<file path="src/rtl/ram_arbiter_pkg.sv">
// Shared types and default sizing for the CPU/debug RAM arbiter.
`timescale 1ns/1ps
package ram_arbiter_pkg;
  localparam int ADDR_W_DEF     = 12;
  localparam int DATA_W_DEF     = 4;
  localparam int WAIT_LIMIT_DEF = 7;

  typedef enum logic [1:0] {
    IDLE  = 2'b00,
    FORCE = 2'b01,
    DBG   = 2'b10,
    ACK   = 2'b11
  } arb_state_t;
endpackage

</file>
<file path="src/rtl/wait_counter.sv">
// Saturating count of CPU-busy cycles seen while a debug request waits.
// Holds at LIMIT instead of wrapping so the force decision can never be missed.
`timescale 1ns/1ps
module wait_counter
  import ram_arbiter_pkg::*;
#(
  parameter int LIMIT = WAIT_LIMIT_DEF,
  parameter int W     = (LIMIT < 1) ? 1 : $clog2(LIMIT + 1)
) (
  input  logic clock,
  input  logic reset,
  input  logic i_inc,
  input  logic i_clr,
  output logic o_saturated
);
  logic [W-1:0] r_count;

  assign o_saturated = (r_count == W'(LIMIT));

  always_ff @(posedge clock or negedge reset) begin
    if (!reset) begin
      r_count <= '0;
    end else if (i_clr) begin
      r_count <= '0;
    end else if (i_inc && !o_saturated) begin
      r_count <= r_count + 1'b1;
    end
  end
endmodule

</file>
<file path="src/rtl/ram_arbiter.sv">
// Shares one RAM port between the CPU and a debug/loader port; the CPU has priority
// until it has kept a debug request waiting WAIT_LIMIT cycles, then it is held.
`timescale 1ns/1ps
module ram_arbiter
  import ram_arbiter_pkg::*;
#(
  parameter int ADDR_W     = ADDR_W_DEF,
  parameter int DATA_W     = DATA_W_DEF,
  parameter int WAIT_LIMIT = WAIT_LIMIT_DEF
) (
  input  logic              clock,
  input  logic              reset,
  input  logic              cpu_cs,
  input  logic              cpu_we,
  input  logic [ADDR_W-1:0] cpu_addr,
  input  logic [DATA_W-1:0] cpu_wdata,
  output logic [DATA_W-1:0] cpu_rdata,
  output logic              cpu_hold,
  input  logic              dbg_req,
  input  logic              dbg_we,
  input  logic [ADDR_W-1:0] dbg_addr,
  input  logic [DATA_W-1:0] dbg_wdata,
  output logic              dbg_ack,
  output logic [DATA_W-1:0] dbg_rdata,
  output logic              ram_cs,
  output logic              ram_we,
  output logic [ADDR_W-1:0] ram_addr,
  output logic [DATA_W-1:0] ram_wdata,
  input  logic [DATA_W-1:0] ram_rdata
);
  localparam int CNT_W = (WAIT_LIMIT < 1) ? 1 : $clog2(WAIT_LIMIT + 1);

  arb_state_t        r_state;
  arb_state_t        w_next;
  logic              w_inc;
  logic              w_clr;
  logic              w_sat;
  logic [DATA_W-1:0] r_dbg_rdata;

  wait_counter #(
    .LIMIT (WAIT_LIMIT),
    .W     (CNT_W)
  ) u_wait_counter (
    .clock       (clock),
    .reset       (reset),
    .i_inc       (w_inc),
    .i_clr       (w_clr),
    .o_saturated (w_sat)
  );

  always_ff @(posedge clock or negedge reset) begin
    if (!reset) begin
      r_state <= IDLE;
    end else begin
      r_state <= w_next;
    end
  end

  // Read data is taken at the edge that leaves DBG; writes leave the last read intact.
  always_ff @(posedge clock or negedge reset) begin
    if (!reset) begin
      r_dbg_rdata <= '0;
    end else if (r_state == DBG && !dbg_we) begin
      r_dbg_rdata <= ram_rdata;
    end
  end

  assign dbg_rdata = r_dbg_rdata;

  always_comb begin
    w_next = r_state;
    w_inc  = 1'b0;
    w_clr  = 1'b0;
    case (r_state)
      IDLE: begin
        if (!dbg_req) begin
          w_clr = 1'b1;
        end else if (!cpu_cs) begin
          w_next = DBG;
        end else begin
          w_inc = 1'b1;
          if (w_sat) begin
            w_next = FORCE;
          end
        end
      end
      FORCE:   w_next = dbg_req ? DBG : IDLE;
      DBG:     w_next = ACK;
      ACK: begin
        w_clr  = 1'b1;
        w_next = IDLE;
      end
      default: w_next = IDLE;
    endcase
  end

  // FORCE parks the RAM for one cycle so the held CPU's in-flight access is dropped cleanly.
  always_comb begin
    ram_cs    = cpu_cs;
    ram_we    = cpu_we;
    ram_addr  = cpu_addr;
    ram_wdata = cpu_wdata;
    cpu_rdata = ram_rdata;
    cpu_hold  = 1'b0;
    dbg_ack   = 1'b0;
    case (r_state)
      FORCE: begin
        cpu_hold  = 1'b1;
        ram_cs    = 1'b0;
        ram_we    = 1'b0;
        cpu_rdata = '0;
      end
      DBG: begin
        cpu_hold  = 1'b1;
        ram_cs    = 1'b1;
        ram_we    = dbg_we;
        ram_addr  = dbg_addr;
        ram_wdata = dbg_wdata;
        cpu_rdata = '0;
      end
      ACK:     dbg_ack = 1'b1;
      default: ;
    endcase
  end
endmodule

</file>
<file path="config.mk">
export PLATFORM = asap7
export DESIGN_NAME = ram_arbiter
export DESIGN_NICKNAME = d
export VERILOG_FILES = /design/src/rtl/ram_arbiter_pkg.sv /design/src/rtl/wait_counter.sv /design/src/rtl/ram_arbiter.sv
export SDC_FILE = /design/constraint.sdc
export NUM_CORES = 1
export LEC_CHECK = 0
export BUFFER_PORTS_ARGS = -buffer_cell BUFx4_ASAP7_75t_R
export CAP_MARGIN = 20
export CORE_MARGIN = 1
export CORE_UTILIZATION = 43
export CORNER = TC
export CTS_BUF_LIST = BUFx8_ASAP7_75t_R
export CTS_CLUSTER_DIAMETER = 8
export CTS_CLUSTER_SIZE = 14
export DETAILED_ROUTE_END_ITERATION = 16
export PLACE_DENSITY_LB_ADDON = 0.12
export SYNTH_ARGS = -nofsm -noshare
export SYNTH_HDL_FRONTEND = slang
export SYNTH_HIERARCHICAL = 1
export SYNTH_MINIMUM_KEEP_SIZE = 0
export SYNTH_SLANG_ARGS = --single-unit
</file>
<file path="constraint.sdc">
# times in ps, capacitances in fF
create_clock -name clock -period 230 [get_ports clock]
set_input_delay 11.5 -clock clock [delete_from_list [all_inputs] [get_ports clock]]
set_output_delay 11.5 -clock clock [all_outputs]
set_load 10 [all_outputs]
</file>
==> flow_summary_export.csv, run 1 <==
group,metric,value,unit
outcome,run_status,"finished, violations left",
outcome,violations,"setup timing",
synthesis,synth_compound_area_frac,0.247,
sta,slew_headroom,0.795,
critical_path,cp-end-kind,"primary output",
layout,area_delta_synth_final,89.0,%
critical_path,cp.required,219,ps
floorplan,start_util,0.446,
floorplan,row_count,19,
critical_path,r2r_cells,6,
synthesis,synth_xor_area_frac,0.0134,
synthesis,ys_warn_count,33,
synthesis,synth_comb_area_leader,"simple AND/OR/NAND/NOR gates",
sta,rsz0062_at_grt,"yes",
floorplan,dieArea,53.0,um2
layout,drive_above_1_share,0.613,
global_routing,grt_first_pass_wirelength,590,um
layout,finish.utilization,0.843,
clock_network,cts_sinks,9,
detailed_routing,routed_wl,384,um
synthesis,synthArstFlopShare,1.00,
layout,finalNonFillerCells,224,
clock_network,clk_latency,42,ps
clock_network,cts_root_buf,"BUFx8",
clock_network,cts_tree,"done",
sta,fin_skew,1.25,ps
synthesis,synth_fa_ha_area_frac,0.0109,
sta,setup_viol,22,
detailed_routing,via_per_inst,5.78,
synthesis,ys_seq_elements,9,
critical_path,critPathMaxFanout,7,
sta,fmax,4.04,GHz
sta,fin_crit_sh,1.08,
layout,seqCellArea,3.41,um2
layout,final_area,22.7,um2
detailed_routing,drc_errors,0,
detailed_routing,routedWlPerCell,1.71,um
synthesis,yosys-top-cells-area,"DFFASRHQNx1 28%, AND3x1 14%, AO21x1 14%",
global_routing,grt_overflow_total,0,
sta,max_slew.worst_pin.slew,65.6,ps
synthesis,yosys.area_share.simple,0.282,
detailed_routing,drtAntennaViolNets,0,
sta,setup_slack,-17.3,ps
synthesis,synth_flop_cell,"DFFASRHQNx1",
global_routing,grt_max_degree,14,
layout,nets,229,
synthesis,synth_common_cells,"19 x AND3x1, 19 x AO21x1, 11 x INVx1",
clock_network,cts_buffers,3,
placement,port_buffers,69,
synthesis,yosys.area.top_type_share,0.285,
synthesis,synth_cells,99,
power,power,946,uW
placement,gp_congestion,0.465,
clock_network,h-tree-depth,1,
floorplan,pin_count,70,
power,leakage,0.0214,uW
synthesis,synth.cell_area,12.0,um2
critical_path,worst_setup_path_start_kind,"flop",
global_routing,grt_pass1_vias,1300,
synthesis,synth_area_leader_cell,"DFFASRHQNx1",
floorplan,die_h,7.28,um
job,max-cap-violations,0,
sta,final-max-slew-violation-count,0,
detailed_routing,drtIter0Drc,9,
floorplan,die_w,7.28,um
placement,dpl_cell_area,19.8,um2
placement,hpwl,276,um
synthesis,ys_types,25,
critical_path,worstPathArrival,236,ps
min_path,hold_path_class,"in2async",
detailed_routing,routed-via-count,1295,
synthesis,syn_area_per_cell,0.121,um2
layout,antennaDiodeCount,0,
layout,num-fill-cells,134,
detailed_routing,firstDrtPassIters,2,
floorplan,core,26.9,um2
power,power_density,41700,nW/um2
clock_network,clkTransAtPathRegs,11,ps
layout,multiInputGateArea,7.01,um2
placement,dp_cells,210,
synthesis,seq_area_frac_synth,0.285,
clock_network,clockBufferDepth,2,
sta,fin_crit,247,ps
global_routing,track_usage,0.0890,
critical_path,critical_path_class,"reg2out",
sta,hold_viol,0,
power,peakVddDrop,23.9,mV
layout make-up:
| type | count | share of cell area |
|---|---|---|
| Sequential cell | 9 | 0.151 |
| Tie cell | 9 | 0.0174 |
| Timing Repair inverter | 3 | 0.0135 |
| Timing Repair Buffer | 79 | 0.402 |
| Clock buffer | 3 | 0.0232 |
| Clock inverter | 1 | 0.00257 |
| Multi-Input combinational cell | 68 | 0.310 |
| Tap cell | 38 | 0.0489 |
| Inverter | 14 | 0.0328 |
critical path, cell delays in order, from the launching register on:
cell,delay (ps)
DFFASRHQNx1,71
BUFx10,35
XNOR2x2,41
AND2x2,23
BUFx6f,22
per-layer routing:
| layer | up-vias | part of all wire | track usage | wire [um] |
|---|---|---|---|---|
| M1 | 505 | - | - | - |
| M2 | 636 | 0.30 | 0.167 | 117 |
| M3 | 111 | 0.47 | 0.179 | 182 |
| M4 | 43 | 0.10 | 0.0325 | 39 |
| M5 | 0 | 0.12 | 0.0598 | 45 |
| M6 | 0 | 0 | 0 | 0 |
| M7 | - | 0 | 0 | 0 |
worst paths after layout:
check                                                       from                               endpoint  slack [ps]
max in group asynchronous                                  reset                 r_state[1]$_DFFE_PN0P_         213
setup reg to reg                          r_state[1]$_DFFE_PN0P_  u_wait_counter/r_count[1]$_DFFE_PN0P_           4
setup / recovery                          r_state[0]$_DFFE_PN0P_                           cpu_rdata[0]         -17
hold / removal                                             reset  u_wait_counter/r_count[1]$_DFFE_PN0P_           5
hold reg to reg            u_wait_counter/r_count[2]$_DFFE_PN0P_  u_wait_counter/r_count[2]$_DFFE_PN0P_          70
min in group clock                                        cpu_cs                 r_state[1]$_DFFE_PN0P_           9
power breakdown:
part           switching (uW)  total (uW)  internal, uW
logic                     473         795           322
clock network            18.5        63.6          45.1
registers                16.6        87.5          70.8
kinds of logic (layout without fill, tap and decap cells):
group | Yosys count | in the layout
fa+ha+maj | 1 | 1
simple gates | 35 | 36
compound gates | 30 | 30
flops | 9 | 9
buf+inv | 21 | 100
xor+xnor | 1 | 1
other cells | 2 | 9
timing repair:
| item | 4_1_cts | 5_1_grt |
|---|---|---|
| hold buffers | 2 | 0 |
| setup buffers | 2 | 0 |
| endpoints found under the setup margin | 23 | 24 |
| gates cloned | 6 | 0 |
| pin swaps | 18 | 11 |
| hold endpoints to repair | 9 | 0 |
| gates resized for setup | 52 | 3 |
cell usage in the layout, fill, tap and decap left out:
cell type / instances
INVx6: 1
OR3x1: 2
BUFx8: 3
XNOR2x2: 1
NAND2x2: 2
OR4x2: 5
BUFx10: 1
BUFx3: 4
BUFx6f: 23
BUFx2: 2
TIEHIx1: 9
AO21x1: 19
MAJx2: 1
BUFx4f: 3
DFFASRHQNx1: 9
AND2x2: 5
OA211x2: 1
AND2x4: 1
AOI211x1: 1
INVx2: 3
AO22x2: 1
AOI21x1: 2
AND3x1: 18
INVx8: 1
INVx5: 1
INVx1: 11
OA21x2: 5
NOR2x2: 1
OAI21x1: 1
AND3x4: 2
BUFx4: 46
INVx4: 1
flip-flops by register name, summed over array words and instances, names as in the netlist:
signal	flops
dbg_rdata	4
u_wait_counter/r_count	3
r_state	2
metrics by stage:
stage | hold slack, ps | TNS, ps | worst slack, ps
global route | 7.35 | -352 | -23.2
CTS | 5.49 | -221 | -16.8
global placement | 13.5 | 0 | 12.6
detailed placement | 13.9 | 0 | 7.68
finish | 5.15 | -247 | -17.3
floorplan | -9.66 | 0 | 10.2
(Power assumes the default switching activity.)
==> run 2, diff against run 1 <==
Settings changed: RECOVER_POWER from default to 100.
==> flow_summary_export.csv, run 2 (synthesis results as in run 1) <==
group,metric,value,unit
critical_path,slowest_delay,71,ps
layout,layout_commonest_cell,"BUFx4",
critical_path,critPathMaxFanout,7,
layout,finish.utilization,0.839,
critical_path,worst_setup_path_start_kind,"flop",
sta,fmax,4.04,GHz
clock_network,clkTransAtPathRegs,11,ps
sta,whs,5.15,ps
clock_network,cts_root_buf,"BUFx8",
floorplan,row_count,19,
floorplan,dieArea,53.0,um2
clock_network,cts_sinks,9,
clock_network,clk_latency,42,ps
layout,area_delta_synth_final,88.1,%
detailed_routing,drc_errors,0,
layout,num-fill-cells,134,
power,power_density,41700,nW/um2
power,leakage,0.0212,uW
critical_path,worstPathArrival,236,ps
floorplan,die_h,7.28,um
placement,port_buffers,69,
sta,fin_skew,1.25,ps
job,max-cap-violations,0,
clock_network,cts_tree,"done",
sta,final-max-slew-violation-count,0,
detailed_routing,m2Wirelength,117,um
sta,setup_viol,22,
outcome,violations,"setup timing",
clock_network,clockBufferDepth,2,
outcome,run_status,"finished, violations left",
layout,nets,229,
layout,drive_above_1_share,0.613,
detailed_routing,wl_m3,182,um
layout,final_area,22.5,um2
layout,antennaDiodeCount,0,
sta,fin_crit_sh,1.08,
placement,preCtsSetupSlack,7.68,ps
detailed_routing,drtAntennaViolNets,0,
critical_path,cp.required,219,ps
global_routing,grt_first_pass_wirelength,590,um
sta,rsz0062_at_grt,"yes",
sta,fin_crit,247,ps
global_routing,grt_max_degree,14,
detailed_routing,routed-via-count,1297,
critical_path,critPathSlowestCell,"DFFASRHQNx1",
layout,final_cell_mix,"42 x BUFx4, 23 x BUFx6f, 19 x AO21x1",
floorplan,core,26.9,um2
sta,max_slew.worst_pin.slew,65.6,ps
detailed_routing,firstDrtPassIters,2,
detailed_routing,drtIter0Drc,9,
global_routing,grt_pass1_vias,1300,
floorplan,start_util,0.446,
detailed_routing,wl_m4,39,um
detailed_routing,via_per_inst,5.79,
sta,setup_slack,-17.3,ps
placement,dpl_cell_area,19.8,um2
critical_path,r2r_cells,6,
clock_network,h-tree-depth,1,
power,power,939,uW
clock_network,cts_buffers,3,
floorplan,pin_count,70,
global_routing,track_usage,0.0890,
critical_path,cp-end-kind,"primary output",
detailed_routing,routedWlPerCell,1.72,um
global_routing,grt_overflow_total,0,
critical_path,path_cells,"BUFx10, XNOR2x2, AND2x2, BUFx6f",
floorplan,die_w,7.28,um
layout,largest_reg_flops,4,
placement,gp_congestion,0.465,
critical_path,critical_path_class,"reg2out",
sta,slew_headroom,0.795,
sta,hold_viol,0,
placement,hpwl,276,um
power,peakVddDrop,23.7,mV
min_path,hold_path_class,"in2async",
detailed_routing,routed_wl,385,um
run 2: cell count changes in the layout (fill, tap and decap cells not counted):
cell / change
BUFx2: +4
BUFx4: -4
run 2: critical path: cells and delay by family (launching register included):
kind	cells	cell delay, ps
xor+xnor	1	41
buf+inv	2	56
flops	1	71
simple gates	1	23
run 2: through the flow:
| step | TNS, ps | std cells |
|---|---|---|
| floorplan | 0 | 106 |
| global placement | 0 | 210 |
| detailed placement | 0 | 210 |
| CTS | -221 | 224 |
| global route | -352 | 224 |
| finish | -247 | 224 |
run 2: cell type report:
| class | instances | area, um2 | area share |
|---|---|---|---|
| clock inverters | 1 | 0.0583 | 0.00259 |
| multi-input cells | 68 | 7.01 | 0.311 |
| tie cells | 9 | 0.394 | 0.0175 |
| repair inverters | 3 | 0.306 | 0.0136 |
| repair buffers | 79 | 8.98 | 0.398 |
| inverters | 14 | 0.744 | 0.0330 |
| well taps | 38 | 1.11 | 0.0492 |
| flip-flops and latches | 9 | 3.41 | 0.151 |
| clock buffers | 3 | 0.525 | 0.0233 |
run 2: metal layers:
layer,part of all wire,track usage
M7,0,0
M6,0,0
M5,0.12,0.0598
M4,0.10,0.0325
M3,0.47,0.179
M2,0.30,0.167
run 2: timing repair:
action | CTS | global route
resized for setup | 52 | 3
setup buffers | 2 | 0
pin swaps | 18 | 11
hold buffers | 2 | 0
cloned | 6 | 0
hold endpoints to repair | 9 | 0
setup endpoints to repair | 23 | 24
run 2: worst paths after layout:
kind / start / slack, ps / endpoint
max in group asynchronous: reset / 213 / r_state[1]$_DFFE_PN0P_
setup reg to reg: r_state[1]$_DFFE_PN0P_ / 4 / u_wait_counter/r_count[1]$_DFFE_PN0P_
hold reg to reg: u_wait_counter/r_count[2]$_DFFE_PN0P_ / 70 / u_wait_counter/r_count[2]$_DFFE_PN0P_
min in group clock: cpu_cs / 9 / r_state[1]$_DFFE_PN0P_
setup / recovery: r_state[0]$_DFFE_PN0P_ / -17 / cpu_rdata[0]
hold / removal: reset / 5 / u_wait_counter/r_count[1]$_DFFE_PN0P_
run 2: report_power, final:
| part | internal (uW) | switching [uW] |
|---|---|---|
| sequential | 70.8 | 16.6 |
| combinational | 315 | 473 |
| clock | 45.1 | 18.5 |
| total | 431 | 508 |
